<file path="src/rtl/vga_pkg.sv">
// Shared definitions for the VGA framebuffer path.
//   - slot tag encoding carried alongside the RAM read pipeline
//   - host-port FSM state encoding
//   - framebuffer geometry (128x96 pixels, one 8-bit word per pixel)
package vga_pkg;

  localparam int FB_W     = 128;
  localparam int FB_H     = 96;
  localparam int FB_WORDS = FB_W * FB_H;
  localparam int FB_AW    = 14;
  localparam int FB_DW    = 8;

  typedef enum logic [1:0] {
    TAG_NONE = 2'd0,
    TAG_SCAN = 2'd1,
    TAG_HOST = 2'd2
  } slot_tag_e;

  typedef enum logic [1:0] {
    H_IDLE  = 2'd0,
    H_ISSUE = 2'd1,
    H_WAIT  = 2'd2
  } host_state_e;

endpackage

</file>
<file path="src/rtl/vram_wfifo.sv">
// Posted-write FIFO for the host port, 4 entries deep.
// Ports:
//   clk, reset      : system clock, async active-low reset
//   push, push_data : enqueue one entry (ignored when full)
//   pop             : dequeue head entry (ignored when empty)
//   head_data       : current head entry
//   full, empty     : occupancy flags
//   level           : number of stored entries, 0..4
module vram_wfifo #(
  parameter int W = 22
) (
  input  logic         clk,
  input  logic         reset,
  input  logic         push,
  input  logic [W-1:0] push_data,
  input  logic         pop,
  output logic [W-1:0] head_data,
  output logic         full,
  output logic         empty,
  output logic [2:0]   level
);

  logic [W-1:0] mem_q [4];
  logic [W-1:0] mem_d [4];
  logic [1:0]   wr_ptr_q, wr_ptr_d;
  logic [1:0]   rd_ptr_q, rd_ptr_d;
  logic [2:0]   level_q, level_d;
  logic         do_push, do_pop;

  assign do_push = push && (level_q != 3'd4);
  assign do_pop  = pop && (level_q != 3'd0);

  always_comb begin
    mem_d    = mem_q;
    wr_ptr_d = wr_ptr_q;
    rd_ptr_d = rd_ptr_q;
    level_d  = level_q;
    if (do_push) begin
      mem_d[wr_ptr_q] = push_data;
      wr_ptr_d        = wr_ptr_q + 2'd1;
    end
    if (do_pop) begin
      rd_ptr_d = rd_ptr_q + 2'd1;
    end
    // simultaneous push and pop leaves the level untouched
    case ({do_push, do_pop})
      2'b10:   level_d = level_q + 3'd1;
      2'b01:   level_d = level_q - 3'd1;
      default: level_d = level_q;
    endcase
  end

  always_ff @(posedge clk or negedge reset) begin
    if (!reset) begin
      for (int i = 0; i < 4; i++) mem_q[i] <= '0;
      wr_ptr_q <= '0;
      rd_ptr_q <= '0;
      level_q  <= '0;
    end else begin
      mem_q    <= mem_d;
      wr_ptr_q <= wr_ptr_d;
      rd_ptr_q <= rd_ptr_d;
      level_q  <= level_d;
    end
  end

  assign head_data = mem_q[rd_ptr_q];
  assign full      = (level_q == 3'd4);
  assign empty     = (level_q == 3'd0);
  assign level     = level_q;

endmodule

</file>
<file path="src/rtl/vram_arbiter.sv">
// Single-port framebuffer RAM arbiter: VGA scanout reads vs. host port.
// Scanout always wins the slot and sees a fixed RAM_LAT+2 cycle latency.
// Host writes are posted through vram_wfifo; a host read waits until all
// earlier writes have drained, then takes a free slot.
// Ports:
//   clk, reset                    : system clock, async active-low reset
//   scan_req/scan_addr            : scanout read request (may be every cycle)
//   scan_valid/scan_data          : scanout read return (registered)
//   host_valid/host_ready/host_we : host request handshake
//   host_addr/host_wdata          : host request payload
//   host_rvalid/host_rdata        : host read return, 1-cycle pulse
//   ram_en/we/addr/wdata/rdata    : registered RAM control, RAM read data
//   busy                          : posted writes pending or read outstanding
//
// Host FSM
//   state   | meaning
//   H_IDLE  | no read outstanding, host requests may be accepted
//   H_ISSUE | read address latched, waiting for FIFO drain and a free slot
//   H_WAIT  | read issued to RAM, waiting for the data to return
module vram_arbiter
  import vga_pkg::*;
#(
  parameter int AW      = FB_AW,
  parameter int DW      = FB_DW,
  parameter int RAM_LAT = 1
) (
  input  logic          clk,
  input  logic          reset,
  input  logic          scan_req,
  input  logic [AW-1:0] scan_addr,
  output logic          scan_valid,
  output logic [DW-1:0] scan_data,
  input  logic          host_valid,
  output logic          host_ready,
  input  logic          host_we,
  input  logic [AW-1:0] host_addr,
  input  logic [DW-1:0] host_wdata,
  output logic          host_rvalid,
  output logic [DW-1:0] host_rdata,
  output logic          ram_en,
  output logic          ram_we,
  output logic [AW-1:0] ram_addr,
  output logic [DW-1:0] ram_wdata,
  input  logic [DW-1:0] ram_rdata,
  output logic          busy
);

  localparam int FW = AW + DW;

  // ---------------- posted-write FIFO ----------------
  logic          fifo_push, fifo_pop, fifo_full, fifo_empty;
  logic [2:0]    fifo_level;
  logic [FW-1:0] fifo_head;
  logic [AW-1:0] head_addr;
  logic [DW-1:0] head_wdata;

  vram_wfifo #(.W(FW)) u_wfifo (
    .clk       (clk),
    .reset     (reset),
    .push      (fifo_push),
    .push_data ({host_addr, host_wdata}),
    .pop       (fifo_pop),
    .head_data (fifo_head),
    .full      (fifo_full),
    .empty     (fifo_empty),
    .level     (fifo_level)
  );

  assign head_addr  = fifo_head[FW-1:DW];
  assign head_wdata = fifo_head[DW-1:0];

  // ---------------- state ----------------
  host_state_e   state_q, state_d;
  logic [AW-1:0] rd_addr_q, rd_addr_d;
  // keeps host_ready low while reset is held; rises on the first clock after
  logic          rdy_en_q, rdy_en_d;

  logic          ram_en_q, ram_en_d;
  logic          ram_we_q, ram_we_d;
  logic [AW-1:0] ram_addr_q, ram_addr_d;
  logic [DW-1:0] ram_wdata_q, ram_wdata_d;
  slot_tag_e     ram_tag_q, ram_tag_d;
  slot_tag_e     tag_pipe_q [RAM_LAT];
  slot_tag_e     tag_pipe_d [RAM_LAT];
  slot_tag_e     ret_tag;

  logic          scan_valid_q, scan_valid_d;
  logic [DW-1:0] scan_data_q, scan_data_d;
  logic          host_rvalid_q, host_rvalid_d;
  logic [DW-1:0] host_rdata_q, host_rdata_d;

  logic          host_accept;

  // ---------------- output comb (FSM outputs) ----------------
  always_comb begin
    host_ready = rdy_en_q && !fifo_full && (state_q == H_IDLE);
    busy       = (fifo_level != 3'd0) || (state_q != H_IDLE);
  end

  assign host_accept = host_valid && host_ready;
  assign fifo_push   = host_accept && host_we;
  assign rdy_en_d    = 1'b1;

  // ---------------- slot decision ----------------
  always_comb begin
    ram_en_d    = 1'b0;
    ram_we_d    = 1'b0;
    ram_addr_d  = '0;
    ram_wdata_d = '0;
    ram_tag_d   = TAG_NONE;
    fifo_pop    = 1'b0;
    if (scan_req) begin
      ram_en_d   = 1'b1;
      ram_addr_d = scan_addr;
      ram_tag_d  = TAG_SCAN;
    end else if ((state_q == H_ISSUE) && fifo_empty) begin
      // a read only goes out once every earlier posted write has drained
      ram_en_d   = 1'b1;
      ram_addr_d = rd_addr_q;
      ram_tag_d  = TAG_HOST;
    end else if (!fifo_empty) begin
      ram_en_d    = 1'b1;
      ram_we_d    = 1'b1;
      ram_addr_d  = head_addr;
      ram_wdata_d = head_wdata;
      fifo_pop    = 1'b1;
    end
  end

  // ---------------- next-state comb ----------------
  always_comb begin
    state_d   = state_q;
    rd_addr_d = rd_addr_q;
    case (state_q)
      H_IDLE: begin
        if (host_accept && !host_we) begin
          state_d   = H_ISSUE;
          rd_addr_d = host_addr;
        end
      end
      H_ISSUE: begin
        if (ram_tag_d == TAG_HOST) state_d = H_WAIT;
      end
      H_WAIT: begin
        if (host_rvalid_q) state_d = H_IDLE;
      end
      default: state_d = H_IDLE;
    endcase
  end

  // ---------------- read return routing ----------------
  // ram_tag_q lines up with ram_en; the pipe delays it by RAM_LAT so the
  // last stage lines up with valid ram_rdata.
  always_comb begin
    tag_pipe_d[0] = ram_tag_q;
    for (int i = 1; i < RAM_LAT; i++) tag_pipe_d[i] = tag_pipe_q[i-1];
  end

  assign ret_tag = tag_pipe_q[RAM_LAT-1];

  always_comb begin
    scan_valid_d  = (ret_tag == TAG_SCAN);
    scan_data_d   = scan_valid_d ? ram_rdata : scan_data_q;
    host_rvalid_d = (ret_tag == TAG_HOST);
    host_rdata_d  = host_rvalid_d ? ram_rdata : host_rdata_q;
  end

  // ---------------- state register ----------------
  always_ff @(posedge clk or negedge reset) begin
    if (!reset) begin
      state_q       <= H_IDLE;
      rd_addr_q     <= '0;
      rdy_en_q      <= 1'b0;
      ram_en_q      <= 1'b0;
      ram_we_q      <= 1'b0;
      ram_addr_q    <= '0;
      ram_wdata_q   <= '0;
      ram_tag_q     <= TAG_NONE;
      for (int i = 0; i < RAM_LAT; i++) tag_pipe_q[i] <= TAG_NONE;
      scan_valid_q  <= 1'b0;
      scan_data_q   <= '0;
      host_rvalid_q <= 1'b0;
      host_rdata_q  <= '0;
    end else begin
      state_q       <= state_d;
      rd_addr_q     <= rd_addr_d;
      rdy_en_q      <= rdy_en_d;
      ram_en_q      <= ram_en_d;
      ram_we_q      <= ram_we_d;
      ram_addr_q    <= ram_addr_d;
      ram_wdata_q   <= ram_wdata_d;
      ram_tag_q     <= ram_tag_d;
      tag_pipe_q    <= tag_pipe_d;
      scan_valid_q  <= scan_valid_d;
      scan_data_q   <= scan_data_d;
      host_rvalid_q <= host_rvalid_d;
      host_rdata_q  <= host_rdata_d;
    end
  end

  assign ram_en      = ram_en_q;
  assign ram_we      = ram_we_q;
  assign ram_addr    = ram_addr_q;
  assign ram_wdata   = ram_wdata_q;
  assign scan_valid  = scan_valid_q;
  assign scan_data   = scan_data_q;
  assign host_rvalid = host_rvalid_q;
  assign host_rdata  = host_rdata_q;

endmodule

</file>
<file path="config.mk">
export PLATFORM = ihp-sg13g2
export DESIGN_NAME = vram_arbiter
export DESIGN_NICKNAME = d
export VERILOG_FILES = /design/src/rtl/vga_pkg.sv /design/src/rtl/vram_wfifo.sv /design/src/rtl/vram_arbiter.sv
export SDC_FILE = /design/constraint.sdc
export NUM_CORES = 1
export LEC_CHECK = 0
export BUFFER_PORTS_ARGS = -buffer_cell sg13g2_buf_2
export CAP_MARGIN = 20
export CORE_MARGIN = 24
export CORE_UTILIZATION = 30
export CTS_BUF_LIST = sg13g2_buf_4
export DETAILED_ROUTE_END_ITERATION = 7
export HOLD_SLACK_MARGIN = 0.1
export REMOVE_ABC_BUFFERS = 1
export SYNTH_ARGS = -nofsm -noshare
export SYNTH_HDL_FRONTEND = slang
export SYNTH_SLANG_ARGS = --single-unit
</file>
<file path="constraint.sdc">
create_clock -name clk -period 1.5 [get_ports clk]
set_input_delay 0.225 -clock clk [delete_from_list [all_inputs] [get_ports clk]]
set_output_delay 0.225 -clock clk [all_outputs]
set_load 0.1 [all_outputs]
</file>
==> results.yml, run 1 <==
floorplan:
  core_area_um2: 39440
  num_io_pins: 93
  dieWidth_um: 248.9
  dieArea_um2: 61930
  die_y_um: 248.9
  rows: 52
  taps: 0
  initial_core_util: 0.3069
sta:
  period_minus_slack_ns: 1.380
  rsz0062_at_grt: "no"
  fmax_mhz: 724.5
  max-slew-margin-rel: 0.8716
  final.setup_skew_ns: 0.009778
  maxSlewViolCount: 0
  setup_violations: 0
  drv_fanout: 1
  hold_viol: 0
  worst_pin_slew_ns: 0.3220
  fin_crit_sh: 0.9202
clock_network:
  clockBufferDepth: 3
  clk_latency_ns: 0.39
  cts_htree_levels: 5
  clkTransAtPathRegs_ns: 0.04
  cts_made_buffers: 49
  cts_tree: "built"
  clock_sinks: 158
  postCtsResizedCells: 0
  cts_root_buf: "buf_4"
setup_path:
  crit_family: "simple AND/OR/NAND/NOR gates"
  crit_required_ns: 1.27
  critPathBufInv: 1
  critPathMaxFanout: 7
  cp-start-kind: "flip-flop"
  crit_arrival_ns: 1.16
  slowest_stage: "dfrbpq_1"
  path_cells: "nor2_1, nand2_2, and2_1, buf_2"
  criticalPathCategory: "reg -> out"
  end_kind: "output pin"
  critical-path-max-stage-delay_ns: 0.24
power_and_ir_drop:
  p_leak_uw: 1.656
  vdd_drop_max_mv: 15.64
  powerDensity_nw_per_um2: 1001
synthesis:
  yosysMostFrequentCell: "dfrbpq_1"
  yosysSeqAreaShare: 0.6396
  synth_ff_type: "dfrbpq_1"
  synth.top_cell.area_share: 0.6396
  synthTopCellsByArea: "dfrbpq_1 (64%), mux2_1 (17%), mux4_1 (6.9%)"
  ys_types: 34
  synthTopCellsByCount: "dfrbpq_1 (158), mux2_1 (115), mux4_1 (22)"
  yosys_warnings: 1
  synth_area_per_cell_um2: 28.01
  ys_ff_latch: 158
  yosys.area.top_type: "dfrbpq_1"
  syn_area_um2: 12100
  syn_inst: 432
global_route:
  antenna_found_initial: 0
  grt_pass1_wl_mm: 35.30
  grt_usage: 0.05068
  grt_overflow_total: 0
  grt_max_degree: 17
  grt_pass1_vias: 4687
drt:
  wl_mm: 23.54
  vias: 4133
  vias_per_cell: 6.291
  drt-metal2-wl_mm: 12.17
  metal4_length_um: 165
  postRouteAntennaNets: 0
  firstDrtPassIters: 4
  drc_errors: 0
  wl_metal3_mm: 11.20
  drt-wirelength-per-cell_um: 35.83
  drt_iter0_drc: 148
  highest_layer: "Metal4"
layout:
  layout-drive-gt1-share: 0.2709
  area_growth_syn_to_layout_pct: 20.88
  antenna-diode-count: 0
  final_util: 0.3710
  final_nets: 706
  postLayoutCellArea_um2: 14630
  layout.cells.non_filler: 657
placement:
  placed_cell_area_um2: 13130
  dpl.cell_count: 559
  dp_hpwl_mm: 17.68
  portBuffers: 92
  place_congestion: 0.5314
min_path:
  hp-class: "in -> reg"
run:
  drv_cap: 0
status:
  violations: "max-fanout violations"
  status: "complete, but fails checks"
==> registers in the layout, summed over array words and instances, names as in the netlist <==
register and cells:
u_wfifo.rd_ptr_q 2, u_wfifo.wr_ptr_q 2, ret_tag 2, scan_data 8, rdy_en_q 1, u_wfifo.mem_q 88, ram_we 1, ram_addr 14
host_rvalid 1, rd_addr_q 14, host_rdata 8, ram_wdata 8, ram_tag_q 2, ram_en 1, u_wfifo.level 3, state_q 2
scan_valid 1
==> final timing paths <==
check                                  from           endpoint  slack [ns]  cells past startpoint
max reg2reg                      state_q[0]  u_wfifo.mem_q[78]        0.14                      8
min reg2reg                    ram_tag_q[1]         ret_tag[1]        0.19                      0
min in group asynchronous             reset       ram_wdata[1]        0.48                      2
max                        u_wfifo.level[1]         host_ready        0.12                      4
min                              host_valid   u_wfifo.level[2]        0.17                      4
max in group asynchronous             reset  u_wfifo.mem_q[19]        0.46                      5
==> placed cells by master (no fill, tap or decap), types with 3 or more instances in the layout <==
cell type        n
inv_1           20
nand2_1          5
mux4_1          22
and2_1          11
buf_2          108
buf_8            6
a22oi_1         14
xnor2_1          3
o21ai_1         16
nand4_1          3
buf_1           41
mux2_1         115
buf_4           52
nor3_2           3
mux2_2           3
dfrbpq_1       158
nor3_1           4
nor2_1           4
dlygate4sd3_1   46
==> worst reg2reg max path, stage delays in order (launching register included) <==
cell and delay [ns]:
dfrbpq_1 0.21, nor2_2 0.08, and2_2 0.14, nand4_1 0.12, buf_1 0.13, nor3_2 0.11
buf_8 0.12, buf_2 0.15, mux2_1 0.19
==> per-layer routing <==
metal | track usage | up-vias
Metal4 | 0 | 0
Metal5 | 0 | -
Metal1 | - | 2152
Metal3 | 0.08739 | 26
Metal2 | 0.1182 | 1955
==> power by group <==
part | switching (uW) | internal, uW
Sequential | 581 | 7890
Clock | 1010 | 1200
Combinational | 2120 | 1850
==> stage by stage <==
step,worst slack [ns],hold WS [ns],TNS [ns],total power [uW]
after floorplan,-0.1467,0.1836,-5.272,11450
after global placement,0.1148,0.1851,0,12350
after detailed placement,0.07767,0.1856,0,12450
after CTS,0.05778,0.1068,0,14730
after global routing,0.01225,0.1487,0,15200
final,0.1197,0.1657,0,14650
==> cells by family after synthesis <==
group                  count (synthesis)  share of synthesized area
AO/OA/AOI/OAI                         32                    0.02634
XOR/XNOR                               4                   0.004798
other                                  1                  0.0005997
flip-flops                           158                     0.6396
AND/OR/NAND/NOR                       49                    0.04018
buffers and inverters                 48                    0.04183
multiplexers                         140                     0.2466
==> layout make-up <==
| cell class | instances | area, um^2 |
|---|---|---|
| Clock buffer | 49 | 711.2 |
| Clock inverter | 2 | 10.89 |
| Timing Repair Buffer | 204 | 2214 |
| Tie cell | 1 | 7.258 |
| Inverter | 18 | 97.98 |
| Fill cell | 2368 | 24810 |
| Multi-Input combinational cell | 225 | 3848 |
| Sequential cell | 158 | 7740 |
==> what timing repair did <==
| item | CTS | global route |
|---|---|---|
| setup buffers | 0 | 1 |
| hold buffers | 45 | 1 |
| hold endpoints to repair | 134 | 2 |
| endpoints found under the setup margin | 0 | 12 |
Note: power is estimated with default switching activity, not from simulation.
==> run 2: changes to the inputs <==
Settings changed: BUFFER_PORTS_ARGS -buffer_cell sg13g2_buf_2 to unset, DONT_BUFFER_PORTS set to 1.
==> results.yml, run 2 (synthesis gave the netlist of run 1 again) <==
layout:
  layout.cells.non_filler: 552
  multi_input_comb_area_um2: 3848
  register_area_um2: 7740
  layout-drive-gt1-share: 0.1486
  area_growth_syn_to_layout_pct: 13.97
  mostFrequentLayoutCells: "dfrbpq_1 (158), mux2_1 (115), buf_4 (56)"
  largest_register_ff_count: 88
  antenna-diode-count: 0
  layout.cells.most_common: "dfrbpq_1"
  top_register: "u_wfifo.mem_q"
  final_nets: 601
  fillCellCount: 2372
floorplan:
  dieWidth_um: 248.9
  num_io_pins: 93
  rows: 52
  taps: 0
  die_y_um: 248.9
  core_area_um2: 39440
  dieArea_um2: 61930
  initial_core_util: 0.3069
status:
  violations: "max-fanout violations"
  status: "complete, but fails checks"
clock_network:
  cts_tree: "built"
  cts_made_buffers: 49
  cts_root_buf: "buf_4"
  cts_htree_levels: 5
  clkTransAtPathRegs_ns: 0.04
  clockBufferDepth: 3
  clock_sinks: 158
  clk_latency_ns: 0.38
sta:
  fmax_mhz: 712.3
  drv_fanout: 5
  max-slew-margin-rel: 0.7975
  rsz0062_at_grt: "yes"
  final.setup_skew_ns: 0.009238
  hold_viol: 0
  hold_slack_ns: 0.1511
  setup_violations: 0
  fin_crit_sh: 0.9359
  period_minus_slack_ns: 1.404
  worst_pin_slew_ns: 0.5078
  maxSlewViolCount: 0
run:
  drv_cap: 0
drt:
  vias_per_cell: 6.714
  vias: 3706
  drt-metal2-wl_mm: 11.64
  drc_errors: 0
  postRouteAntennaNets: 0
  drt-wirelength-per-cell_um: 41.63
  wl_metal3_mm: 11.19
  wl_mm: 22.98
  drt_iter0_drc: 128
  metal4_length_um: 145
  firstDrtPassIters: 4
setup_path:
  crit_required_ns: 1.76
  crit_arrival_ns: 1.67
  end_kind: "flip-flop"
  critPathMaxFanout: 8
  cp-start-kind: "flip-flop"
  criticalPathCategory: "reg -> reg"
global_route:
  grt_pass1_vias: 4204
  grt_usage: 0.04807
  grt_max_degree: 116
  grt_overflow_total: 0
  antenna_found_initial: 0
  grt_pass1_wl_mm: 32.98
placement:
  dp_hpwl_mm: 15.76
  portBuffers: 0
  dpl.cell_count: 439
  place_congestion: 0.5373
power_and_ir_drop:
  power.total_uw: 14420
  vdd_drop_max_mv: 9.084
  p_leak_uw: 1.704
  powerDensity_nw_per_um2: 1045
min_path:
  hp-class: "in -> reg"
==> run 2: cell types whose count changed in the layout (fill, tap and decap cells not counted), sizes merged <==
cell	previous run	this run
buf	207	95
dlygate4sd3	46	53
==> run 2: area by class of cell <==
class	count	share of cell area
tie	1	0.0005262
multi-input combinational	225	0.2790
clock inverter	2	0.0007893
timing repair buffer	99	0.09984
clock buffer	49	0.05157
inverter	18	0.007103
sequential	158	0.5612
==> run 2: stage by stage <==
stage	TNS [ns]	setup WS, ns	cell area, um^2	util
after detailed placement	0	0.04052	12040	0.3053
after global placement	0	0.08187	12040	0.3053
after floorplan	-5.272	-0.1467	11690	-
after CTS	0	0.02054	13560	0.3439
final	0	0.09611	13790	0.3497
after global routing	-0.002039	-0.002039	13790	0.3497
==> run 2: worst paths after layout <==
| path | start | to | slack (ns) | depth (start not counted) |
|---|---|---|---|---|
| worst max-delay path | state_q[0] | u_wfifo.mem_q[0] | 0.1 | 6 |
| worst min-delay path | host_we | u_wfifo.level[2] | 0.15 | 4 |
| worst max register to register | state_q[0] | u_wfifo.mem_q[0] | 0.1 | 6 |
| worst min register to register | ram_tag_q[0] | ret_tag[0] | 0.20 | 0 |
| max in group asynchronous | reset | rd_addr_q[11] | 0.59 | 3 |
| min in group asynchronous | reset | u_wfifo.mem_q[7] | 0.34 | 1 |
==> run 2: power breakdown <==
part | total, uW | switching [uW] | internal (uW)
Combinational | 2580 | 923 | 1660
Sequential | 9610 | 1720 | 7890
Clock | 2220 | 1030 | 1200
==> run 2: metal layers <==
| layer | GRT usage | up-vias | part of all wire |
|---|---|---|---|
| Metal1 | - | 1942 | - |
| Metal2 | 0.1095 | 1728 | 0.51 |
| Metal3 | 0.08496 | 36 | 0.49 |
| Metal4 | 0 | 0 | 0.0063 |
| Metal5 | 0 | - | 0 |
==> run 2: critical path: stages, from the launching register on <==
cell,delay [ns]
dfrbpq_1,0.21
nor2_2,0.08
and2_2,0.15
and4_1,0.21
and3_2,0.26
buf_4,0.19
mux2_1,0.18
==> run 2: timing repair <==
action                                  4_1_cts  5_1_grt
hold endpoints to repair                    169        4
endpoints found under the setup margin        0       42
resized for setup                             0        2
hold buffers                                 49        6
setup buffers                                 0        1
==> run 3: changes to the inputs <==
Settings changed: ABC_AREA set to 1.
==> results.yml, run 3 <==
status:
  status: "complete, but fails checks"
  violations: "negative hold slack, max-fanout violations"
drt:
  drc_errors: 0
  wl_mm: 25.09
  vias: 5324
  drt-wirelength-per-cell_um: 28.88
  postRouteAntennaNets: 0
  firstDrtPassIters: 4
  vias_per_cell: 6.127
  drt_iter0_drc: 227
setup_path:
  criticalPathCategory: "in -> reg"
  reg2reg_depth: 8
  crit_required_ns: 1.76
  cp-start-kind: "input pin"
  r2r_slack_ns: 0.20
  critPathMaxFanout: 13
  crit_arrival_ns: 1.63
  r2r-start: "state_q[1]"
  end_kind: "flip-flop"
  r2r-end: "u_wfifo.mem_q[52]"
layout:
  antenna-diode-count: 0
  largest_register_ff_count: 88
  layout-drive-gt1-share: 0.1197
  postLayoutCellArea_um2: 14430
  register_area_um2: 7740
  final_nets: 918
  top_register: "u_wfifo.mem_q"
  mostFrequentLayoutCells: "dfrbpq_1 (158), o21ai_1 (148), nand2_1 (114)"
  area_growth_syn_to_layout_pct: 12.25
  fillCellCount: 2733
  layout.cells.most_common: "dfrbpq_1"
  multi_input_comb_area_um2: 3923
synthesis:
  yosys.area.top_type: "dfrbpq_1"
  yosysMostFrequentCell: "dfrbpq_1"
  ys_types: 23
  synth_ff_type: "dfrbpq_1"
  ys_ff_latch: 158
  syn_inst: 729
  yosys_warnings: 1
  synthTopCellsByArea: "dfrbpq_1 (60%), o21ai_1 (10%), nand2_1 (6.4%)"
  synth.top_cell.area_share: 0.6022
  yosysSeqAreaShare: 0.6022
  synth_area_per_cell_um2: 17.63
  syn_area_um2: 12850
  synthTopCellsByCount: "dfrbpq_1 (158), o21ai_1 (148), nand2_1 (114)"
sta:
  setup_violations: 0
  rsz0062_at_grt: "yes"
  final.setup_skew_ns: 0.01117
  max-slew-margin-rel: 0.8170
  timing.setup.tns_ns: 0
  period_minus_slack_ns: 1.372
  hold_viol: 6
  maxSlewViolCount: 0
  hold_slack_ns: -0.01014
  worst_pin_slew_ns: 0.4589
  fin_crit_sh: 0.9149
  drv_fanout: 1
  fmax_mhz: 728.6
global_route:
  grt_pass1_wl_mm: 38.58
  grt_overflow_total: 0
  grt_max_degree: 142
  antenna_found_initial: 0
  grt_usage: 0.05208
  grt_pass1_vias: 5561
clock_network:
  cts_tree: "built"
  cts_root_buf: "buf_4"
  cts_made_buffers: 49
  clock_sinks: 158
  clk_latency_ns: 0.39
  clockBufferDepth: 3
  clkTransAtPathRegs_ns: 0.04
  cts_htree_levels: 5
run:
  drv_cap: 0
placement:
  placed_cell_area_um2: 12620
  dp_hpwl_mm: 17.25
  portBuffers: 0
  place_congestion: 0.5291
floorplan:
  taps: 0
  die_y_um: 255.0
  core_area_um2: 42230
  dieArea_um2: 65020
  rows: 54
  num_io_pins: 93
  initial_core_util: 0.3044
  dieWidth_um: 255.0
power_and_ir_drop:
  p_leak_uw: 1.807
  vdd_drop_max_mv: 9.605
  powerDensity_nw_per_um2: 713.7
min_path:
  hp-class: "in -> async"
-- run 3: worst max-delay path by stage --
stage	slack, ns	start	cells after the start	endpoint
after detailed placement	0.18	u_wfifo.level[0]	7	ram_addr[4]
after floorplan	-0.39	state_q[1]	7	u_wfifo.mem_q[0]
after global placement	0.21	u_wfifo.level[0]	7	ram_addr[4]
after CTS	0.06	u_wfifo.level[0]	5	busy
after global routing	-0.03	scan_req	7	ram_addr[7]
final	0.13	scan_req	7	ram_addr[7]
-- run 3: cell type report --
| type | instances | area share |
|---|---|---|
| multi-input cells | 444 | 0.2719 |
| tie cells | 1 | 0.0005030 |
| clock inverters | 2 | 0.0007545 |
| inverters | 81 | 0.03068 |
| flip-flops and latches | 158 | 0.5365 |
| repair buffers | 134 | 0.1104 |
| clock buffers | 49 | 0.04930 |
-- run 3: per-stage QoR --
stage	power, uW	util	worst slack [ns]	instances
2_1_floorplan	7551	-	-0.3869	684
3_3_place_gp	7986	0.2990	0.2062	751
3_5_place_dp	8011	0.2990	0.1766	751
4_1_cts	10350	0.3408	0.05533	866
5_1_grt	10730	0.3417	-0.02545	869
6_report	10300	0.3417	0.1276	869
-- run 3: cell families (layout without fill, tap and decap cells) --
group,after synthesis,count (layout),synth area share
other,1,1,0.0005647
XOR/XNOR,6,6,0.006776
buffers and inverters,126,266,0.09204
AO/OA/AOI/OAI,201,201,0.1419
AND/OR/NAND/NOR,237,237,0.1565
flip-flops,158,158,0.6022
-- run 3: routing by layer --
metal	global-route usage	wire length (um)	vias up
Metal3	0.08901	12060	75
Metal4	0	435	0
Metal5	0	0	-
Metal2	0.1225	12600	2480
Metal1	-	-	2769
-- run 3: report_power, final --
| group | switching, uW | internal [uW] |
|---|---|---|
| clock network | 1050 | 1200 |
| logic | 791 | 445 |
| registers | 818 | 6000 |
| total | 2660 | 7640 |
-- run 3: critical path, stage by stage --
cell	delay (ns)
dlygate4sd3_1	0.47
inv_1	0.11
nand2_1	0.22
inv_2	0.18
buf_1	0.21
nand3_1	0.14
nand3_1	0.07
-- run 3: repair_timing --
item / in CTS / in global routing
endpoints found under the hold margin: 142 / 1
hold buffers: 64 / 1
gates resized for setup: 0 / 1
setup buffers: 0 / 0
setup endpoints to repair: 0 / 3
